The PDK used here is IHP SG13G2 with a modified .lib file: the timing, capacitance and power values were changed, while the .lef, .gds and wire RC files are unchanged. All results below are for the modified .lib, and differ from what the original PDK gives.

[config.mk]
export PLATFORM = ihp-sg13g2
export DESIGN_NAME = fifo_frame_reader
export DESIGN_NICKNAME = d
export VERILOG_FILES = /design/src/rtl/fifo_frame_reader.sv
export SDC_FILE = /design/constraint.sdc
export NUM_CORES = 1
export LEC_CHECK = 0
export ABC_CLOCK_PERIOD_IN_PS = 1600
export BUFFER_PORTS_ARGS = -buffer_cell sg13g2_buf_2
export CORE_MARGIN = 18
export CORE_UTILIZATION = 49
export CTS_BUF_LIST = sg13g2_buf_8
export DETAILED_ROUTE_END_ITERATION = 7
export LIB_FILES = /design/modified/sg13g2_stdcell_typ_1p20V_25C.lib
export PLACE_DENSITY_LB_ADDON = 0.05
export SLEW_MARGIN = 20
export SYNTH_ARGS = -nofsm -noshare
export SYNTH_HDL_FRONTEND = slang
export SYNTH_SLANG_ARGS = --single-unit
[constraint.sdc]
create_clock -name clk -period 1.6 [get_ports clk]
set_input_delay 0.24 -clock clk [delete_from_list [all_inputs] [get_ports clk]]
set_output_delay 0.24 -clock clk [all_outputs]
set_load 0.02 [all_outputs]
[src/rtl/fifo_frame_reader.sv]
// Purpose: drains a first-word-fall-through FIFO into fixed-length frames on a registered valid/ready stream.
// Latency: one cycle from a FIFO head word to m_valid when the output register is free.
// Backpressure: m_ready=0 with m_valid=1 stops popping and holds data/index/sof/eof stable.
module fifo_frame_reader #(
    parameter int DSIZE     = 16,
    parameter int FRAME_LEN = 256,
    parameter int IDX_W     = $clog2(FRAME_LEN)
) (
    input  logic             clk,
    input  logic             rst_n,
    input  logic             enable,
    input  logic             flush,
    input  logic [DSIZE-1:0] fifo_rdata,
    input  logic             fifo_rempty,
    output logic             fifo_rinc,
    output logic [DSIZE-1:0] m_data,
    output logic             m_valid,
    input  logic             m_ready,
    output logic             m_sof,
    output logic             m_eof,
    output logic [IDX_W-1:0] m_index,
    output logic             busy,
    output logic [15:0]      frame_count,
    output logic [15:0]      stall_count
);

    typedef enum logic [1:0] {
        ST_IDLE  = 2'd0,
        ST_RUN   = 2'd1,
        ST_FLUSH = 2'd2
    } state_t;

    // One output beat: sample plus its framing side-band.
    typedef struct packed {
        logic [DSIZE-1:0] dat;
        logic [IDX_W-1:0] index;
        logic             sof;
        logic             eof;
    } beat_t;

    localparam logic [IDX_W-1:0] IDX_LAST = IDX_W'(FRAME_LEN - 1);

    state_t           state_q, state_d;
    logic [IDX_W-1:0] idx_q, idx_d;
    beat_t            beat_q, beat_d;
    logic             m_valid_q, m_valid_d;
    logic [15:0]      frame_count_q, frame_count_d;
    logic [15:0]      stall_count_q, stall_count_d;

    // A flush pulse seen while already purging is ignored.
    logic flush_req;
    // Output register can take a new word this cycle.
    logic out_free;
    // A sample is popped into the output register this cycle.
    logic pop_run;
    // Downstream takes the held beat this cycle.
    logic accept;

    assign flush_req = flush && (state_q != ST_FLUSH);
    assign out_free  = !m_valid_q || m_ready;
    assign pop_run   = (state_q == ST_RUN) && !flush_req && !fifo_rempty && out_free;
    assign accept    = m_valid_q && m_ready;

    // Next-state, sample index and FIFO pop; flush overrides everything else.
    always_comb begin
        state_d   = state_q;
        idx_d     = idx_q;
        fifo_rinc = 1'b0;
        case (state_q)
            ST_IDLE: begin
                if (enable) begin
                    state_d = ST_RUN;
                end
            end
            ST_RUN: begin
                fifo_rinc = pop_run;
                if (pop_run) begin
                    if (idx_q == IDX_LAST) begin
                        // Frame boundary: the only point where enable is honoured.
                        idx_d = '0;
                        if (!enable) begin
                            state_d = ST_IDLE;
                        end
                    end else begin
                        idx_d = idx_q + IDX_W'(1);
                    end
                end
            end
            ST_FLUSH: begin
                fifo_rinc = !fifo_rempty;
                if (fifo_rempty) begin
                    state_d = ST_IDLE;
                end
            end
            default: begin
                state_d = ST_IDLE;
            end
        endcase
        if (flush_req) begin
            state_d   = ST_FLUSH;
            idx_d     = '0;
            fifo_rinc = 1'b0;
        end
    end

    // Output register: load on pop, empty on accept without refill, drop on flush.
    always_comb begin
        beat_d    = beat_q;
        m_valid_d = m_valid_q;
        if (pop_run) begin
            beat_d.dat   = fifo_rdata;
            beat_d.index = idx_q;
            beat_d.sof   = (idx_q == '0);
            beat_d.eof   = (idx_q == IDX_LAST);
            m_valid_d    = 1'b1;
        end else if (accept) begin
            m_valid_d = 1'b0;
        end
        if (flush_req) begin
            m_valid_d = 1'b0;
        end
    end

    // Status counters: completed frames wrap, mid-frame starvation saturates.
    always_comb begin
        frame_count_d = frame_count_q;
        stall_count_d = stall_count_q;
        if (accept && beat_q.eof) begin
            frame_count_d = frame_count_q + 16'd1;
        end
        if ((state_q == ST_RUN) && (idx_q != '0) && fifo_rempty && (stall_count_q != 16'hFFFF)) begin
            stall_count_d = stall_count_q + 16'd1;
        end
    end

    // State and datapath registers.
    always_ff @(posedge clk or negedge rst_n) begin
        if (!rst_n) begin
            state_q       <= ST_IDLE;
            idx_q         <= '0;
            beat_q        <= '0;
            m_valid_q     <= 1'b0;
            frame_count_q <= 16'd0;
            stall_count_q <= 16'd0;
        end else begin
            state_q       <= state_d;
            idx_q         <= idx_d;
            beat_q        <= beat_d;
            m_valid_q     <= m_valid_d;
            frame_count_q <= frame_count_d;
            stall_count_q <= stall_count_d;
        end
    end

    assign m_data      = beat_q.dat;
    assign m_index     = beat_q.index;
    assign m_sof       = beat_q.sof;
    assign m_eof       = beat_q.eof;
    assign m_valid     = m_valid_q;
    assign busy        = (state_q != ST_IDLE) || m_valid_q;
    assign frame_count = frame_count_q;
    assign stall_count = stall_count_q;

endmodule

[ihp-sg13g2_excerpts/config.mk]
# From ihp-sg13g2/config.mk (excerpt)
# A value set with ?= is a default, which the design's own settings replace.
export DONT_USE_CELLS += \
sg13g2_lgcp_1 \
sg13g2_sighold \
sg13g2_slgcp_1 \
sg13g2_dfrbp_2
export IO_PLACER_V ?= Metal2
export IO_PLACER_H ?= Metal3
export MIN_ROUTING_LAYER    ?= Metal2
export MAX_ROUTING_LAYER    ?= Metal5
[ihp-sg13g2_excerpts/tech.lef]
# From ihp-sg13g2/lef/sg13g2_tech.lef (excerpt)
LAYER Metal1
  TYPE ROUTING ;
  DIRECTION HORIZONTAL ;
  PITCH 0.42 ;
  WIDTH 0.16 ;
END Metal1
LAYER Metal2
  TYPE ROUTING ;
  DIRECTION VERTICAL ;
  PITCH 0.48 ;
  WIDTH 0.20 ;
END Metal2
LAYER Metal3
  TYPE ROUTING ;
  DIRECTION HORIZONTAL ;
  PITCH 0.42 ;
  WIDTH 0.20 ;
END Metal3
LAYER Metal4
  TYPE ROUTING ;
  DIRECTION VERTICAL ;
  PITCH 0.48 ;
  WIDTH 0.20 ;
END Metal4
LAYER Metal5
  TYPE ROUTING ;
  DIRECTION HORIZONTAL ;
  PITCH 0.42 ;
  WIDTH 0.20 ;
END Metal5
# From ihp-sg13g2/lef/sg13g2_stdcell.lef (excerpt)
SITE CoreSite
  CLASS CORE ;
  SIZE 0.48 BY 3.78 ;
END CoreSite
[ihp-sg13g2_excerpts/setRC.tcl]
# From ihp-sg13g2/setRC.tcl (excerpt)
# Resistance in kohm and capacitance in pF, per um of wire. Final timing uses extracted values instead.
set_layer_rc -layer Metal2 -resistance 2.53519E-03 -capacitance 1.69121E-04
set_layer_rc -layer Metal3 -resistance 1.54329E-03 -capacitance 1.82832E-04
set_layer_rc -layer Metal4 -resistance 6.31424E-04 -capacitance 1.66454E-04
set_layer_rc -layer Metal5 -resistance 6.84051E-04 -capacitance 8.57431E-05
set_wire_rc -signal -resistance 2.07259E-03 -capacitance 1.73072E-04
set_wire_rc -clock -resistance 2.48603E-03 -capacitance 1.44812E-04
[ihp-sg13g2_excerpts/modified/cells.lib]
/* modified .lib (not the original values) */
/* Excerpt of the modified library that the flow read. It holds, for a selection of cell families,
   the type with the most instances after synthesis of the first run. Some cells of the worst setup
   path after layout of the first run are included. Some of that path's arcs have their delay table,
   with only the index points near the path's slews and loads. Where several tables fit an arc's
   edges, the slowest sets its delay; tables that set no delay on this path are left out. Further
   tables are examples, with their first few index points only. Other cells, attributes and tables
   are omitted. */
/* /design/modified/sg13g2_stdcell_typ_1p20V_25C.lib (modified) */
library (sg13g2_stdcell_typ_1p20V_25C) {
  delay_model : table_lookup;
  capacitive_load_unit (1,pf);
  leakage_power_unit : "1pW";
  time_unit : "1ns";
  voltage_unit : "1V";
  nom_voltage : 1.2;
  power_lut_template (POWER_7x7ds1) {
    variable_1 : input_transition_time;
    variable_2 : total_output_net_capacitance;
  }
  lu_table_template (TIMING_DELAY_7x7ds1) {
    variable_1 : input_net_transition;
    variable_2 : total_output_net_capacitance;
  }
  power_lut_template (passive_POWER_7x1ds1) {
    variable_1 : input_transition_time;
  }
  cell (sg13g2_a21oi_1) {
    area : 9.072;
    cell_leakage_power : 72.1205;
    pin (Y) {
      direction : "output";
      function : "!((A1*A2)+B1)";
      timing () {
        related_pin : "A1";
        timing_sense : negative_unate;
        timing_type : combinational;
        cell_rise (TIMING_DELAY_7x7ds1) {
          index_1 ("0.0186, 0.0966, 0.174");
          index_2 ("0.001, 0.0234, 0.039");
          values ( \
            "0.045972, 0.175129, 0.263361", \
            "0.0711948, 0.206939, 0.295587", \
            "0.0850019, 0.233683, 0.323459" \
          );
        }
      }
    }
    pin (A1) {
      direction : "input";
      capacitance : 0.0036167;
    }
    pin (A2) {
      direction : "input";
      capacitance : 0.00365939;
    }
    pin (B1) {
      direction : "input";
      capacitance : 0.00345395;
    }
  }
  cell (sg13g2_and3_1) {
    area : 12.7008;
    cell_leakage_power : 57.1982;
    pin (X) {
      direction : "output";
      function : "(A*B*C)";
      timing () {
        related_pin : "A";
        timing_sense : positive_unate;
        timing_type : combinational;
        cell_rise (TIMING_DELAY_7x7ds1) {
          index_1 ("0.0186, 0.0966");
          index_2 ("0.001, 0.0234, 0.039");
          values ( \
            "0.111476, 0.20523, 0.259744", \
            "0.150908, 0.245294, 0.300166" \
          );
        }
      }
    }
    pin (A) {
      direction : "input";
      capacitance : 0.00349929;
    }
    pin (B) {
      direction : "input";
      capacitance : 0.00346989;
    }
    pin (C) {
      direction : "input";
      capacitance : 0.00348102;
    }
  }
  cell (sg13g2_buf_1) {
    area : 7.2576;
    cell_leakage_power : 66.1902;
    pin (X) {
      direction : "output";
      function : "A";
    }
    pin (A) {
      direction : "input";
      capacitance : 0.00217285;
    }
  }
  cell (sg13g2_buf_2) {
    area : 9.072;
    pin (X) {
      direction : "output";
      function : "A";
      timing () {
        related_pin : "A";
        timing_sense : positive_unate;
        timing_type : combinational;
        cell_fall (TIMING_DELAY_7x7ds1) {
          index_1 ("0.0186, 0.0966, 0.174");
          index_2 ("0.001, 0.0468");
          values ( \
            "0.103781, 0.208366", \
            "0.165459, 0.272253", \
            "0.206009, 0.316042" \
          );
        }
      }
    }
    pin (A) {
      direction : "input";
      capacitance : 0.00251449;
    }
  }
  cell (sg13g2_buf_8) {
    area : 23.5872;
    pin (X) {
      direction : "output";
      function : "A";
      timing () {
        related_pin : "A";
        timing_sense : positive_unate;
        timing_type : combinational;
        cell_rise (TIMING_DELAY_7x7ds1) {
          index_1 ("0.174, 0.3294");
          index_2 ("0.001, 0.1872");
          values ( \
            "0.201069, 0.330235", \
            "0.261535, 0.398288" \
          );
        }
      }
    }
    pin (A) {
      direction : "input";
      capacitance : 0.00822315;
    }
  }
  cell (sg13g2_dfrbpq_1) {
    area : 48.9888;
    cell_leakage_power : 393.097;
    pin (Q) {
      direction : "output";
      function : "IQ";
    }
    pin (CLK) {
      direction : "input";
      capacitance : 0.00293586;
      internal_power () {
        rise_power (passive_POWER_7x1ds1) {
          index_1 ("0.0186, 0.0966");
          values ( \
            "0.00961072, 0.00927463" \
          );
        }
      }
    }
    pin (D) {
      direction : "input";
      capacitance : 0.0015048;
    }
    pin (RESET_B) {
      direction : "input";
      capacitance : 0.00539186;
    }
    ff (IQ,IQN) {
      clear : "RESET_B'";
      clocked_on : "CLK";
      next_state : "D";
    }
  }
  cell (sg13g2_dfrbpq_2) {
    area : 50.8032;
    pin (Q) {
      direction : "output";
      function : "IQ";
      timing () {
        related_pin : "CLK";
        timing_sense : non_unate;
        timing_type : rising_edge;
        cell_fall (TIMING_DELAY_7x7ds1) {
          index_1 ("0.0186, 0.0966");
          index_2 ("0.001, 0.0468");
          values ( \
            "0.181808, 0.249794", \
            "0.222767, 0.290675" \
          );
        }
      }
    }
    pin (CLK) {
      direction : "input";
      capacitance : 0.0029458;
    }
    pin (D) {
      direction : "input";
      capacitance : 0.00150868;
    }
    pin (RESET_B) {
      direction : "input";
      capacitance : 0.00543856;
    }
    ff (IQ,IQN) {
      clear : "RESET_B'";
      clocked_on : "CLK";
      next_state : "D";
    }
  }
  cell (sg13g2_inv_1) {
    area : 5.4432;
    cell_leakage_power : 26.4613;
    pin (Y) {
      direction : "output";
      function : "!(A)";
      timing () {
        related_pin : "A";
        timing_sense : negative_unate;
        timing_type : combinational;
        cell_rise (TIMING_DELAY_7x7ds1) {
          index_1 ("0.0186, 0.0966, 0.174");
          index_2 ("0.001, 0.0234");
          values ( \
            "0.0224155, 0.0925376", \
            "0.0434184, 0.138843", \
            "0.0539106, 0.175523" \
          );
        }
      }
    }
    pin (A) {
      direction : "input";
      capacitance : 0.00384238;
    }
  }
  cell (sg13g2_mux2_1) {
    area : 18.144;
    cell_leakage_power : 184.754;
    pin (X) {
      direction : "output";
      function : "(!S*A0)+(S*A1)";
      timing () {
        related_pin : "A0";
        timing_sense : positive_unate;
        timing_type : combinational;
        cell_rise (TIMING_DELAY_7x7ds1) {
          index_1 ("0.0186, 0.0966");
          index_2 ("0.001, 0.0234, 0.039");
          values ( \
            "0.101869, 0.192928, 0.250164", \
            "0.147661, 0.239148, 0.296509" \
          );
        }
      }
      internal_power () {
        related_pin : "S";
        rise_power (POWER_7x7ds1) {
          index_1 ("0.0186, 0.0966, 0.174");
          index_2 ("0.001, 0.0234");
          values ( \
            "0.00934907, 0.00974109", \
            "0.00925499, 0.00962713", \
            "0.00922286, 0.00952207" \
          );
        }
      }
    }
    pin (A0) {
      direction : "input";
      capacitance : 0.00283616;
    }
    pin (A1) {
      direction : "input";
      capacitance : 0.0029423;
    }
    pin (S) {
      direction : "input";
      capacitance : 0.00515132;
    }
  }
  cell (sg13g2_nand2_1) {
    area : 7.2576;
    cell_leakage_power : 36.5605;
    pin (Y) {
      direction : "output";
      function : "!(A*B)";
    }
    pin (A) {
      direction : "input";
      capacitance : 0.00369399;
    }
    pin (B) {
      direction : "input";
      capacitance : 0.00381199;
    }
  }
  cell (sg13g2_nand2b_1) {
    area : 9.072;
    pin (Y) {
      direction : "output";
      function : "!(!A_N*B)";
      timing () {
        related_pin : "A_N";
        timing_sense : positive_unate;
        timing_type : combinational;
        cell_fall (TIMING_DELAY_7x7ds1) {
          index_1 ("0.0186, 0.0966");
          index_2 ("0.001, 0.0234");
          values ( \
            "0.0826984, 0.209466", \
            "0.125213, 0.252763" \
          );
        }
      }
    }
    pin (A_N) {
      direction : "input";
      capacitance : 0.00286999;
    }
    pin (B) {
      direction : "input";
      capacitance : 0.00387247;
    }
  }
  cell (sg13g2_nand4_1) {
    area : 10.8864;
    pin (Y) {
      direction : "output";
      function : "!(A*B*C*D)";
      timing () {
        related_pin : "C";
        timing_sense : negative_unate;
        timing_type : combinational;
        cell_fall (TIMING_DELAY_7x7ds1) {
          index_1 ("0.0186, 0.0966, 0.174");
          index_2 ("0.001, 0.0234");
          values ( \
            "0.10453, 0.33939", \
            "0.138389, 0.378975", \
            "0.162047, 0.413384" \
          );
        }
      }
    }
    pin (A) {
      direction : "input";
      capacitance : 0.00367492;
    }
    pin (B) {
      direction : "input";
      capacitance : 0.00385324;
    }
    pin (C) {
      direction : "input";
      capacitance : 0.00387721;
    }
    pin (D) {
      direction : "input";
      capacitance : 0.00383916;
    }
  }
  cell (sg13g2_nor2_1) {
    area : 7.2576;
    cell_leakage_power : 53.071;
    pin (Y) {
      direction : "output";
      function : "!(A+B)";
    }
    pin (A) {
      direction : "input";
      capacitance : 0.00361841;
    }
    pin (B) {
      direction : "input";
      capacitance : 0.00347368;
    }
  }
  cell (sg13g2_nor4_2) {
    area : 21.7728;
    pin (Y) {
      direction : "output";
      function : "!(A+B+C+D)";
      timing () {
        related_pin : "D";
        timing_sense : negative_unate;
        timing_type : combinational;
        cell_rise (TIMING_DELAY_7x7ds1) {
          index_1 ("0.0186, 0.0966");
          index_2 ("0.001, 0.0468");
          values ( \
            "0.0884176, 0.482678", \
            "0.122883, 0.519054" \
          );
        }
      }
    }
    pin (A) {
      direction : "input";
      capacitance : 0.00685307;
    }
    pin (B) {
      direction : "input";
      capacitance : 0.00680342;
    }
    pin (C) {
      direction : "input";
      capacitance : 0.00674975;
    }
    pin (D) {
      direction : "input";
      capacitance : 0.00658542;
    }
  }
  cell (sg13g2_o21ai_1) {
    area : 9.072;
    cell_leakage_power : 102.578;
    pin (Y) {
      direction : "output";
      function : "!((A1+A2)*B1)";
      timing () {
        related_pin : "A1";
        timing_sense : negative_unate;
        timing_type : combinational;
        cell_rise (TIMING_DELAY_7x7ds1) {
          index_1 ("0.0186, 0.0966, 0.174");
          index_2 ("0.001, 0.0234");
          values ( \
            "0.0634994, 0.212446", \
            "0.0905809, 0.24323", \
            "0.10819, 0.269577" \
          );
        }
      }
    }
    pin (A1) {
      direction : "input";
      capacitance : 0.00458531;
    }
    pin (A2) {
      direction : "input";
      capacitance : 0.00454322;
    }
    pin (B1) {
      direction : "input";
      capacitance : 0.0043651;
    }
  }
  cell (sg13g2_or3_1) {
    area : 12.7008;
    cell_leakage_power : 56.0846;
    pin (X) {
      direction : "output";
      function : "(A+B+C)";
      timing () {
        related_pin : "A";
        timing_sense : positive_unate;
        timing_type : combinational;
        cell_rise (TIMING_DELAY_7x7ds1) {
          index_1 ("0.0186, 0.0966, 0.174");
          index_2 ("0.001, 0.0234, 0.039");
          values ( \
            "0.0574552, 0.117655, 0.156557", \
            "0.0938434, 0.154395, 0.193261", \
            "0.118583, 0.180106, 0.218938" \
          );
        }
      }
    }
    pin (A) {
      direction : "input";
      capacitance : 0.002698;
    }
    pin (B) {
      direction : "input";
      capacitance : 0.00262874;
    }
    pin (C) {
      direction : "input";
      capacitance : 0.0024992;
    }
  }
  cell (sg13g2_xnor2_1) {
    area : 14.5152;
    cell_leakage_power : 111.017;
    pin (Y) {
      direction : "output";
      function : "!(A^B)";
      internal_power () {
        related_pin : "B";
        rise_power (POWER_7x7ds1) {
          index_1 ("0.0186, 0.0966, 0.174");
          index_2 ("0.001, 0.0234, 0.039");
          values ( \
            "0.00922741, 0.00918906, 0.00897971", \
            "0.00883627, 0.00901914, 0.0089747", \
            "0.00884274, 0.00903531, 0.00897152" \
          );
        }
      }
    }
    pin (A) {
      direction : "input";
      capacitance : 0.00545314;
    }
    pin (B) {
      direction : "input";
      capacitance : 0.00493566;
    }
  }
  cell (sg13g2_xor2_1) {
    area : 14.5152;
    pin (X) {
      direction : "output";
      function : "(A^B)";
      timing () {
        related_pin : "B";
        timing_sense : positive_unate;
        timing_type : combinational;
        when : "!A";
        cell_fall (TIMING_DELAY_7x7ds1) {
          index_1 ("0.0966, 0.174, 0.3294");
          index_2 ("0.001, 0.0234");
          values ( \
            "0.135735, 0.211186", \
            "0.161454, 0.238803", \
            "0.197916, 0.279041" \
          );
        }
      }
    }
    pin (A) {
      direction : "input";
      capacitance : 0.00557291;
    }
    pin (B) {
      direction : "input";
      capacitance : 0.00498154;
    }
  }
}
(results with the modified .lib)
* The excerpt's cells in the synthesized netlist of the first run
** Instances and area
- dfrbpq_1 :: count 69, area 3380.2 sq um
- mux2_1 :: count 25, area 453.6 sq um
- xnor2_1 :: count 22, area 319.3 sq um
- nand2_1 :: count 16, area 116.1 sq um
- nor2_1 :: count 14, area 101.6 sq um
- xor2_1 :: count 11, area 159.7 sq um
- nand4_1 :: count 10, area 108.9 sq um
- and3_1 :: count 8, area 101.6 sq um
- a21oi_1 :: count 6, area 54.4 sq um
- inv_1 :: count 6, area 32.7 sq um
- o21ai_1 :: count 5, area 45.4 sq um
- nand2b_1 :: count 4, area 36.3 sq um
- buf_1 :: count 4, area 29.0 sq um
- or3_1 :: count 3, area 38.1 sq um
- buf_2 :: count 2, area 18.1 sq um
- nor4_2 :: count 1, area 21.8 sq um
- types not in the excerpt (12) :: count 29, area 313.9 sq um
- all cells :: count 235, area 5330.7 sq um

* Worst setup path after layout of the first run, arc by arc
Loads are pin plus wire capacitance. Wire resistance can move a delay away from a plain table lookup.
** Start of the path
- Path type :: register -> register
- Launch clock arrival :: 0.4137 ns
** Arcs
- dfrbpq_2 :: timing arc CLK->Q, transitions rise->fall, input wire delay 0.0000 ns, input transition 0.0565 ns, load capacitance 0.0232 pF, cell delay 0.2345 ns
- nand2b_1 :: timing arc A_N->Y, transitions fall->fall, input wire delay 0.0001 ns, input transition 0.0523 ns, load capacitance 0.0064 pF, cell delay 0.1316 ns
- buf_2 :: timing arc A->X, transitions fall->fall, input wire delay 0.0000 ns, input transition 0.0738 ns, load capacitance 0.0098 pF, cell delay 0.1678 ns
- nor4_2 :: timing arc D->Y, transitions fall->rise, input wire delay 0.0001 ns, input transition 0.0497 ns, load capacitance 0.0096 pF, cell delay 0.1759 ns
- buf_8 :: timing arc A->X, transitions rise->rise, input wire delay 0.0001 ns, input transition 0.1990 ns, load capacitance 0.0367 pF, cell delay 0.2356 ns
- nand4_1 :: timing arc C->Y, transitions rise->fall, input wire delay 0.0008 ns, input transition 0.0656 ns, load capacitance 0.0074 pF, cell delay 0.1930 ns
- xor2_1 :: timing arc B->X, transitions fall->fall, input wire delay 0.0001 ns, input transition 0.1984 ns, load capacitance 0.0044 pF, cell delay 0.1788 ns
- nor2_1 :: timing arc B->Y, transitions fall->rise, input wire delay 0.0000 ns, input transition 0.0911 ns, load capacitance 0.0025 pF, cell delay 0.0939 ns
** At the end point
- Arrival :: 1.8260 ns
- Required time :: 1.8728 ns
- Path slack :: 0.0468 ns

(results with the modified .lib)
==> key figures, run 1 <==
STA
  • Minimum clock period: 1.553 ns
  • Timing-limited maximum frequency: 0.6438 GHz
  • Worst setup skew after layout: 0.007926 ns
  • Final number of setup-violating endpoints: 0
  • Max-slew violations: 0
  • Max_slew headroom: 0.8456
  • Final number of hold-violating endpoints: 0
  • Pins over their fanout limit: 1
  • Setup tns final: 0 ns
  • Tcrit/Tclk final: 0.9708
  • Slew of the pin with the lowest slew margin: 0.3872 ns
  • RSZ-0062 raised after global routing: true

Place
  • I/O Buffers: 82
  • DP HPWL: about 7100 um
  • RD Place Congestion: 0.5318
  • DP Area: 6476 um^2

Pwr
  • Max rail drop VDD: 5.707 mV
  • Internal power: 2.989 mW
  • Power share of the clock group: 0.274
  • Relative contribution of sequential cells to total power: 0.604
  • Switching power: approximately 0.84 mW
  • Switching fraction of total power: 0.2189
  • Leakage power: roughly 140 nW
  • Part of the total power dissipated in combinational logic: 0.122
  • Total power after layout: ~3.8 mW
  • Power per cell area: 541.6 nW/um^2

Yosys
  • Synth Net Count: 257
  • Number of storage elements in the synthesis netlist: 69
  • Part of the Yosys area used for sequential elements: 0.6341
  • Warnings from Yosys: 1
  • Gate count of the mapped netlist: 235
  • Summed instance area of the synthesized netlist: 5331 um^2
  • Avg Cell Area, Syn: 22.68 um^2
  • Most frequently used flop master after synthesis: sg13g2_dfrbpq_1
  • Unique masters post-synth: 28

Routing
  • DRC marker count from the first detailed-route iteration: approximately 150
  • Via/cell ratio: around 5.4
  • DR WL/cell: 23.99 um
  • Final Routed Wirelength: 9406 um
  • Via Count: 2116
  • 1st-pass router iterations: 4
  • Antenna-violating nets left: 0
  • Count of unresolved DRC violations after routing: 0

Final layout
  • Net count of the finished layout: 402
  • Proportion of layout cells with a drive suffix above 1: 0.3291
  • Layout filler cell count: 518
  • Non-Filler Cell Area, Final: 7065 um^2
  • Count of antenna diodes in the layout: 0
  • Synth-to-layout area growth: 32.54%

Run status
  • Failing checks: fanout limit
  • Status: finished with violations

GRT
  • Via count of the first global-routing pass: 2274
  • First-pass GRT wire length: 14780 um
  • Largest net degree at the start of global routing: 17
  • Overflow left after global routing: 0
  • Top Usage Layer GRT: Metal2
  • Metal4 layer usage reported by global route: 0
  • Number of antenna violations at the first check in global routing: 0
  • Global-route Metal2 utilization: 0.1737
  • Total Routing Usage GR: 0.06854
  • Routing usage on Metal3: 0.1083

Clock network
  • Clk slew on worst S/H paths: ~0.06 ns
  • CTS root buf: sg13g2_buf_8
  • Number of buffers on the longest clock path: 2
  • Clock tree from TritonCTS: built
  • Clock insertion delay at the later pin of the skew report: 0.41 ns
  • Clock sink count: 69
  • Number of buffers added by the clock tree synthesis step: 17
  • Htree depth: 4
  • Number of hold buffers added after CTS: 0

Floorplanning
  • Height of the chip: between 100 and 150 um
  • Initial Util: 0.5038
  • Die area: between 15000 and 20000 um^2
  • Tap cell instance count: 0
  • Die X: 140.3 um
  • Standard cell core area: approximately 11000 um^2
  • Number of ports placed on the die boundary: 83
  • Row count: 27

Critical path
  • Start-to-end type of the worst setup path: flip-flop to flip-flop
  • Arrival time of the worst setup path: roughly 1.8 ns
  • CP Launch Type: flip-flop
  • CP max FO: 7
  • Crit. End Element: flip-flop
  • Required @ worst endpoint: 1.87 ns

Worst hold path
  • Worst hold path class: input port to flip-flop

Run
  • # Max-Cap Violations: 0
[repair_timing]
action	4_1_cts	5_1_grt
pin swaps	2	4
setup buffers	2	6
setup endpoints to repair	1	19
gates resized for setup	3	8
[routing by layer]
| metal | routed length (um) | vias up |
|---|---|---|
| Metal5 | 0 | - |
| Metal4 | 65 | 0 |
| Metal1 | - | 1178 |
| Metal3 | 4196 | 10 |
| Metal2 | 5143 | 928 |
[path summary, 6_finish.rpt]
path                       depth (start not counted)               to             from  slack (ns)
max                                                7         idx_q[7]       state_q[1]        0.05
min                                                3       state_q[0]           enable        0.08
max reg2reg                                        7         idx_q[7]       state_q[1]        0.05
min reg2reg                                        1  frame_count[15]  frame_count[15]        0.32
max in group asynchronous                          3        m_data[0]            rst_n        0.74
min in group asynchronous                          1  stall_count[11]            rst_n        0.20
[layout make-up]
| class | instances | area [um^2] | share of cell area |
|---|---|---|---|
| Clock buffer | 17 | 401.0 | 0.05675 |
| Timing Repair Buffer | 132 | 1265 | 0.1790 |
| Sequential cell | 69 | 3393 | 0.4802 |
| Multi-Input combinational cell | 154 | 1898 | 0.2686 |
| Inverter | 6 | 32.66 | 0.004622 |
| Clock inverter | 14 | 76.20 | 0.01079 |
[cell families (layout without fill, tap and decap cells)]
group,Yosys count,after routing,share of synthesized area
compound gates,15,15,0.02790
xor+xnor,33,33,0.08986
buf+inv,12,169,0.01498
flops,69,69,0.6341
mux,25,25,0.08509
simple gates,81,81,0.1481
[through the flow]
stage,cells,hold slack (ns),setup slack [ns],util
2_1_floorplan,235,0.3129,-0.01537,-
3_3_place_gp,353,0.3109,0.01725,0.6120
3_5_place_dp,353,0.3078,-0.008586,0.6120
4_1_cts,386,0.05288,0.004893,0.6591
5_1_grt,392,0.05636,-0.04686,0.6677
6_report,392,0.07933,0.04675,0.6677
[placed cells by master, fill, tap and decap left out]
| master | Yosys | layout |
|---|---|---|
| sg13g2_and4_2 | 1 | 1 |
| sg13g2_o21ai_1 | 5 | 5 |
| sg13g2_nand2b_1 | 4 | 4 |
| sg13g2_dfrbpq_1 | 69 | 62 |
| sg13g2_nor4_1 | 2 | 1 |
| sg13g2_and3_1 | 8 | 8 |
| sg13g2_nor2_2 | 0 | 1 |
| sg13g2_or3_1 | 3 | 2 |
| sg13g2_nor3_2 | 1 | 2 |
| sg13g2_a22oi_1 | 1 | 1 |
| sg13g2_inv_1 | 6 | 20 |
| sg13g2_buf_2 | 2 | 88 |
| sg13g2_and4_1 | 3 | 3 |
| sg13g2_nor2b_2 | 0 | 1 |
| sg13g2_nor2_1 | 14 | 13 |
| sg13g2_nand2_1 | 16 | 16 |
| sg13g2_mux2_1 | 25 | 25 |
| sg13g2_nor4_2 | 1 | 2 |
| sg13g2_or3_2 | 0 | 1 |
| sg13g2_nand4_1 | 10 | 10 |
| sg13g2_dfrbpq_2 | 0 | 7 |
| sg13g2_or2_1 | 1 | 1 |
| sg13g2_buf_8 | 0 | 26 |
| sg13g2_nand3b_1 | 1 | 1 |
| sg13g2_nor3_1 | 2 | 1 |
| sg13g2_nand3_1 | 10 | 10 |
| sg13g2_a21oi_1 | 6 | 6 |
| sg13g2_a21o_1 | 3 | 3 |
| sg13g2_buf_1 | 4 | 35 |
| sg13g2_and2_1 | 3 | 3 |
| sg13g2_xnor2_1 | 22 | 22 |
| sg13g2_xor2_1 | 11 | 11 |
[synth_stat cells (2+ instances only)]
cell	count	area, um^2
sg13g2_dfrbpq_1	69	3380
sg13g2_mux2_1	25	453.6
sg13g2_xnor2_1	22	319.3
sg13g2_nand2_1	16	116.1
sg13g2_nor2_1	14	101.6
sg13g2_xor2_1	11	159.7
sg13g2_nand3_1	10	90.72
sg13g2_nand4_1	10	108.9
sg13g2_and3_1	8	101.6
sg13g2_a21oi_1	6	54.43
sg13g2_inv_1	6	32.66
sg13g2_o21ai_1	5	45.36
sg13g2_buf_1	4	29.03
sg13g2_nand2b_1	4	36.29
sg13g2_a21o_1	3	38.10
sg13g2_and2_1	3	27.22
sg13g2_and4_1	3	43.55
sg13g2_or3_1	3	38.10
sg13g2_buf_2	2	18.14
sg13g2_nor3_1	2	18.14
sg13g2_nor4_1	2	21.77
[state kept, by name, summed over array words and instances, names as in the netlist]
name and count:
frame_count 16, m_data 16, stall_count 16, idx_q 8, m_index 8, state_q 2, m_eof 1, m_sof 1
m_valid 1
[power by group through the flow]
| stage | combinational (mW) | sequential [mW] | clock [mW] |
|---|---|---|---|
| final | 0.466 | 2.31 | 1.05 |
| after global routing | 0.508 | 2.32 | 1.16 |
| after CTS | 0.476 | 2.31 | 1.07 |
| after detailed placement | 0.468 | 2.35 | 0 |
| after global placement | 0.469 | 2.34 | 0 |
| after floorplan | 0.133 | 2.46 | 0 |
[critical path: stages, from the launching register on]
cell and delay (ns):
sg13g2_dfrbpq_2 0.23, sg13g2_nand2b_1 0.13, sg13g2_buf_2 0.17, sg13g2_nor4_2 0.18, sg13g2_buf_8 0.24, sg13g2_nand4_1 0.19, sg13g2_xor2_1 0.18, sg13g2_nor2_1 0.09
(Power assumes the default switching activity.)
==> inputs of run 2 (changes only) <==
--- a/config.mk
+++ b/config.mk
@@ -12,6 +12,7 @@
 export CTS_BUF_LIST = sg13g2_buf_8
 export DETAILED_ROUTE_END_ITERATION = 7
 export LIB_FILES = /design/modified/sg13g2_stdcell_typ_1p20V_25C.lib
+export MAX_ROUTING_LAYER = Metal4
 export PLACE_DENSITY_LB_ADDON = 0.05
 export SLEW_MARGIN = 20
 export SYNTH_ARGS = -nofsm -noshare
(results with the modified .lib)
==> key figures, run 2 (synthesis gave the netlist of run 1 again) <==
Pwr
  • Part of the total power dissipated in combinational logic: 0.122
  • Switching power: roughly 0.84 mW
  • Leakage power: 141.0 nW
  • Power per cell area: around 540 nW/um^2
  • Internal power: 2.989 mW
  • Relative contribution of sequential cells to total power: 0.605
  • Max rail drop VDD: 5.728 mV
  • Power share of the clock group: 0.274
  • Switching fraction of total power: 0.2187

STA
  • RSZ-0062 raised after global routing: true
  • Slew of the pin with the lowest slew margin: 0.3862 ns
  • Max_slew headroom: 0.8460
  • Slack of the critical path: about 0.049 ns
  • Pins over their fanout limit: 1
  • Timing-limited maximum frequency: 0.6450 GHz
  • Tcrit/Tclk final: 0.9691
  • Final number of setup-violating endpoints: 0
  • Worst setup skew after layout: 0.004844 ns
  • Final number of hold-violating endpoints: 0
  • Minimum clock period: ~1.6 ns
  • Max-slew violations: 0

Final layout
  • Most frequent standard cell in the layout excluding fill and tap cells: sg13g2_buf_2
  • Finished Layout Cells: 392
  • Synth-to-layout area growth: 32.54%
  • Proportion of layout cells with a drive suffix above 1: 0.3291
  • Layout Utilization: 0.6677
  • Most frequent cells in the layout: 88 x sg13g2_buf_2, 62 x sg13g2_dfrbpq_1, 35 x sg13g2_buf_1, 26 x sg13g2_buf_8, 25 x sg13g2_mux2_1
  • Count of antenna diodes in the layout: 0
  • Non-Filler Cell Area, Final: 7065 um^2
  • Net count of the finished layout: about 400
  • Layout filler cell count: around 520

Critical path
  • Required @ worst endpoint: 1.87 ns
  • Cell depth of the worst flop-to-flop path: 7
  • Bufs and invs on worst path: 2
  • CP Launch Type: flip-flop
  • Crit-path max cell delay: 0.24 ns
  • Cell-by-cell listing of the critical path: nand2b_1 -> buf_2 -> nor4_2 -> buf_8 -> nand4_1 -> xor2_1 -> nor2_1
  • Crit. End Element: flip-flop
  • Kind of cell adding the most delay to the critical path: simple AND/OR/NAND/NOR gates
  • Arrival time of the worst setup path: 1.82 ns
  • Start-to-end type of the worst setup path: flip-flop to flip-flop
  • Crit path depth: 7
  • CP max FO: 7
  • Slowest-stage cell, CP: sg13g2_buf_8

Worst hold path
  • Worst hold path class: input port to flip-flop
  • Hold path depth: 3

Place
  • DP HPWL: 7114 um
  • I/O Buffers: roughly 80
  • Number of instances in the placed design: 353
  • RD Place Congestion: 0.6631
  • Place WS: -0.008586 ns
  • DP Area: 6476 um^2

GRT
  • Total Routing Usage GR: 0.09488
  • Overflow left after global routing: 0
  • Largest net degree at the start of global routing: 17
  • First-pass GRT wire length: 14770 um
  • Number of antenna violations at the first check in global routing: 0
  • Via count of the first global-routing pass: 2293

Clock network
  • Htree depth: 4
  • Clock sink count: 69
  • CTS root buf: sg13g2_buf_8
  • Clk slew on worst S/H paths: 0.06 ns
  • Number of buffers on the longest clock path: 2
  • Clock tree from TritonCTS: built
  • Clock insertion delay at the later pin of the skew report: 0.41 ns
  • Number of buffers added by the clock tree synthesis step: 17

Routing
  • DRC marker count from the first detailed-route iteration: 120
  • Wire length on Metal4: 74 um
  • Antenna-violating nets left: 0
  • Routed length on Metal3: 4171 um
  • Final Routed Wirelength: 9393 um
  • Via Count: 2120
  • Count of unresolved DRC violations after routing: 0
  • Total routed wire length on the Metal2 layer: 5146 um
  • DR WL/cell: ~24 um
  • Via/cell ratio: 5.408
  • 1st-pass router iterations: 4

Floorplanning
  • Tap cell instance count: 0
  • Row count: 27
  • Height of the chip: 140.3 um
  • Initial Util: 0.5038
  • Standard cell core area: 10580 um^2
  • Number of ports placed on the die boundary: 83
  • Die area: 19680 um^2
  • Die X: about 140 um

Run
  • # Max-Cap Violations: 0

Run status
  • Status: finished with violations
  • Failing checks: fanout limit
run 2: cell counts in the layout (fill, tap and decap cells not counted):
Identical to the previous run, type by type.
run 2: worst paths after layout:
check	start	end	slack, ns
max in group asynchronous	rst_n	m_data[0]	0.74
hold / removal	enable	state_q[0]	0.08
hold reg to reg	frame_count[15]	frame_count[15]	0.32
setup reg to reg	state_q[1]	idx_q[7]	0.05
setup / recovery	state_q[1]	idx_q[7]	0.05
min in group asynchronous	rst_n	stall_count[11]	0.21
run 2: metal layers:
layer,global-route usage,part of all wire,up-vias
Metal5,-,0,-
Metal4,0,0.0079,0
Metal3,0.1077,0.44,18
Metal2,0.1727,0.55,923
Metal1,-,-,1179
run 2: power by group through the flow:
| stage | sequential, mW | clock (mW) | combinational, mW |
|---|---|---|---|
| finish | 2.31 | 1.05 | 0.465 |
| global route | 2.32 | 1.16 | 0.507 |
| CTS | 2.31 | 1.07 | 0.476 |
| detailed placement | 2.35 | 0 | 0.468 |
| global placement | 2.34 | 0 | 0.469 |
| floorplan | 2.46 | 0 | 0.133 |
run 2: metrics by stage:
stage	setup TNS (ns)	hold WS [ns]	total power [mW]
finish	0	0.08222	3.826
global route	-0.1523	0.06266	3.991
CTS	0	0.05288	3.859
detailed placement	-0.008586	0.3078	2.814
global placement	0	0.3109	2.812
floorplan	-0.01537	0.3129	2.595
run 2: worst reg2reg max path, stage delays in order, from the launching register on:
cell             delay (ns)
sg13g2_dfrbpq_2        0.23
sg13g2_nand2b_1        0.13
sg13g2_buf_2           0.17
sg13g2_nor4_2          0.18
sg13g2_buf_8           0.24
sg13g2_nand4_1         0.19
sg13g2_xor2_1          0.18
sg13g2_nor2_1          0.10
run 2: cell type report:
| class | instances | area [um^2] | share of cell area |
|---|---|---|---|
| multi-input cells | 154 | 1898 | 0.2686 |
| flip-flops and latches | 69 | 3393 | 0.4802 |
| clock buffers | 17 | 401.0 | 0.05675 |
| repair buffers | 132 | 1265 | 0.1790 |
| clock inverters | 14 | 76.20 | 0.01079 |
| inverters | 6 | 32.66 | 0.004622 |
run 2: repair_timing:
| action | 4_1_cts | 5_1_grt |
|---|---|---|
| hold endpoints to repair | 0 | 0 |
| setup buffers | 2 | 6 |
| hold buffers | 0 | 0 |
| endpoints found under the setup margin | 1 | 18 |
| resized for setup | 3 | 8 |
| pin swaps | 2 | 4 |
==> inputs of run 3 (changes only) <==
--- a/config.mk
+++ b/config.mk
@@ -7,8 +7,10 @@
 export LEC_CHECK = 0
 export ABC_CLOCK_PERIOD_IN_PS = 1600
 export BUFFER_PORTS_ARGS = -buffer_cell sg13g2_buf_2
-export CORE_MARGIN = 18
-export CORE_UTILIZATION = 49
+export CELL_PAD_IN_SITES_DETAIL_PLACEMENT = 0
+export CELL_PAD_IN_SITES_GLOBAL_PLACEMENT = 1
+export CORE_MARGIN = 20
+export CORE_UTILIZATION = 40
 export CTS_BUF_LIST = sg13g2_buf_8
 export DETAILED_ROUTE_END_ITERATION = 7
 export LIB_FILES = /design/modified/sg13g2_stdcell_typ_1p20V_25C.lib
(results with the modified .lib)
==> key figures, run 3 (synthesis gave the netlist of run 1 again) <==
GRT
  • Total Routing Usage GR: 0.08266
  • Largest net degree at the start of global routing: 17
  • Via count of the first global-routing pass: 2425
  • Overflow left after global routing: 0
  • Number of antenna violations at the first check in global routing: 0
  • First-pass GRT wire length: 15970 um

Final layout
  • Layout filler cell count: slightly below 700
  • Count of antenna diodes in the layout: 0
  • Most frequent standard cell in the layout excluding fill and tap cells: sg13g2_buf_2
  • Net count of the finished layout: roughly 420
  • Layout Utilization: 0.5685
  • Most frequent cells in the layout: 97 x sg13g2_buf_2, 63 x sg13g2_dfrbpq_1, 49 x sg13g2_buf_1, 25 x sg13g2_mux2_1
  • Synth-to-layout area growth: 34.68%
  • Proportion of layout cells with a drive suffix above 1: 0.3366

STA
  • Max-slew violations: 0
  • Max_slew headroom: 0.8495
  • Final number of hold-violating endpoints: 0
  • Slack of the critical path: -0.04817 ns
  • Worst setup skew after layout: 0.006382 ns
  • Tcrit/Tclk final: 1.030
  • Timing-limited maximum frequency: 0.6067 GHz
  • Final number of setup-violating endpoints: 7
  • Worst hold slack: 0.08909 ns
  • Minimum clock period: around 1.6 ns
  • Pins over their fanout limit: 1
  • Slew of the pin with the lowest slew margin: around 0.38 ns
  • RSZ-0062 raised after global routing: true

Pwr
  • Internal power: 3.003 mW
  • Part of the total power dissipated in combinational logic: 0.128
  • Max rail drop VDD: 8.160 mV
  • Power per cell area: 538.4 nW/um^2
  • Power share of the clock group: 0.274
  • Total power after layout: 3.866 mW
  • Switching fraction of total power: 0.2232
  • Relative contribution of sequential cells to total power: 0.598
  • Switching power: 0.8627 mW
  • Leakage power: between 150 and 200 nW

Clock network
  • Clk slew on worst S/H paths: roughly 0.05 ns
  • Number of buffers on the longest clock path: 2
  • Number of buffers added by the clock tree synthesis step: 17
  • Htree depth: 4
  • Clock tree from TritonCTS: built
  • Clock insertion delay at the later pin of the skew report: roughly 0.41 ns
  • CTS root buf: sg13g2_buf_8
  • Number of hold buffers added after CTS: 0
  • Clock sink count: 69

Routing
  • Final Routed Wirelength: around 10000 um
  • DRC marker count from the first detailed-route iteration: 93
  • Wire length on Metal4: 110 um
  • Antenna-violating nets left: 0
  • DR WL/cell: 24.77 um
  • Via/cell ratio: 5.395
  • Via Count: around 2.2k
  • Total routed wire length on the Metal2 layer: 5495 um
  • Routed length on Metal3: 4627 um
  • Count of unresolved DRC violations after routing: 0
  • Top Layer Used: Metal4
  • 1st-pass router iterations: 4

Critical path
  • Cell-by-cell listing of the critical path: nand2b_1 -> buf_2 -> nor4_2 -> buf_1 -> nand4_1 -> buf_1 -> nand2_1
  • Cell depth of the worst flop-to-flop path: 7
  • Kind of cell adding the most delay to the critical path: simple AND/OR/NAND/NOR gates
  • Slowest-stage cell, CP: sg13g2_nor4_2
  • CP max FO: 3
  • Most repeated library cell on the critical path: sg13g2_buf_1
  • Reg2reg start: state_q[1]
  • Crit-path max cell delay: approximately 0.26 ns
  • Required @ worst endpoint: 1.88 ns
  • Crit. End Element: flip-flop
  • Minimum setup slack among reg-to-reg paths: -0.05 ns
  • Arrival time of the worst setup path: between 1.5 and 2 ns
  • CP Launch Type: flip-flop
  • End of the worst register-to-register path: m_eof
  • Bufs and invs on worst path: 3
  • Start-to-end type of the worst setup path: flip-flop to flip-flop

Floorplanning
  • Number of ports placed on the die boundary: 83
  • Die area: 24160 um^2
  • Height of the chip: around 160 um
  • Tap cell instance count: 0
  • Standard cell core area: 12630 um^2
  • Die X: approximately 160 um
  • Row count: 29
  • Initial Util: 0.4221

Place
  • DP HPWL: 7832 um
  • RD Place Congestion: 0.6766
  • I/O Buffers: 82

Run status
  • Failing checks: fanout limit, setup timing
  • Status: finished with violations

Worst hold path
  • Hold path depth: 3
  • Critical hold path startpoint: enable
  • Worst hold path class: input port to flip-flop
  • Worst min-delay path endpoint: state_q[0]

Run
  • # Max-Cap Violations: 0
-- run 3: per-stage QoR --
step	setup TNS [ns]	worst slack, ns	cells	cell area [um^2]
6_report	-0.1430	-0.04817	413	7180
5_1_grt	-1.314	-0.1410	413	7180
4_1_cts	-0.1138	-0.03724	403	7033
3_5_place_dp	-0.5228	-0.08310	368	6514
3_3_place_gp	-0.3792	-0.05465	368	6514
2_1_floorplan	-0.01537	-0.01537	235	5338
-- run 3: power groups by stage --
stage | Clock, mW | Combinational, mW | Sequential (mW)
global placement | 0 | 0.481 | 2.34
global route | 1.16 | 0.536 | 2.32
CTS | 1.09 | 0.489 | 2.31
floorplan | 0 | 0.133 | 2.46
finish | 1.06 | 0.494 | 2.31
detailed placement | 0 | 0.477 | 2.34
-- run 3: per-layer routing --
layer	up-vias	GRT usage
Metal1	1224	-
Metal3	15	0.09416
Metal5	-	-
Metal2	989	0.1502
Metal4	0	0
-- run 3: layout make-up --
type	count	area, um^2	share of cell area
clock buffers	17	401.0	0.05585
clock inverters	15	81.65	0.01137
inverters	6	32.66	0.004549
flip-flops and latches	69	3391	0.4723
multi-input cells	154	1905	0.2654
repair buffers	152	1368	0.1905
-- run 3: repair_timing --
action / 4_1_cts / 5_1_grt
endpoints found under the setup margin: 6 / 22
setup buffers: 4 / 10
gates resized for setup: 5 / 18
pin swaps: 6 / 10
-- run 3: how the worst max path moves through the flow --
stage	startpoint	end	slack, ns	cells past startpoint
after global routing	state_q[1]	idx_q[5]	-0.14	7
after global placement	m_ready	frame_count[11]	-0.05	7
final	state_q[1]	m_eof	-0.05	7
after floorplan	stall_count[1]	stall_count[10]	-0.02	5
after CTS	state_q[0]	fifo_rinc	-0.04	5
after detailed placement	m_ready	frame_count[11]	-0.08	7
-- run 3: worst reg2reg max path: stages, from the launching register on --
cell,delay [ns]
sg13g2_dfrbpq_2,0.23
sg13g2_nand2b_1,0.14
sg13g2_buf_2,0.18
sg13g2_nor4_2,0.26
sg13g2_buf_1,0.21
sg13g2_nand4_1,0.23
sg13g2_buf_1,0.22
sg13g2_nand2_1,0.05
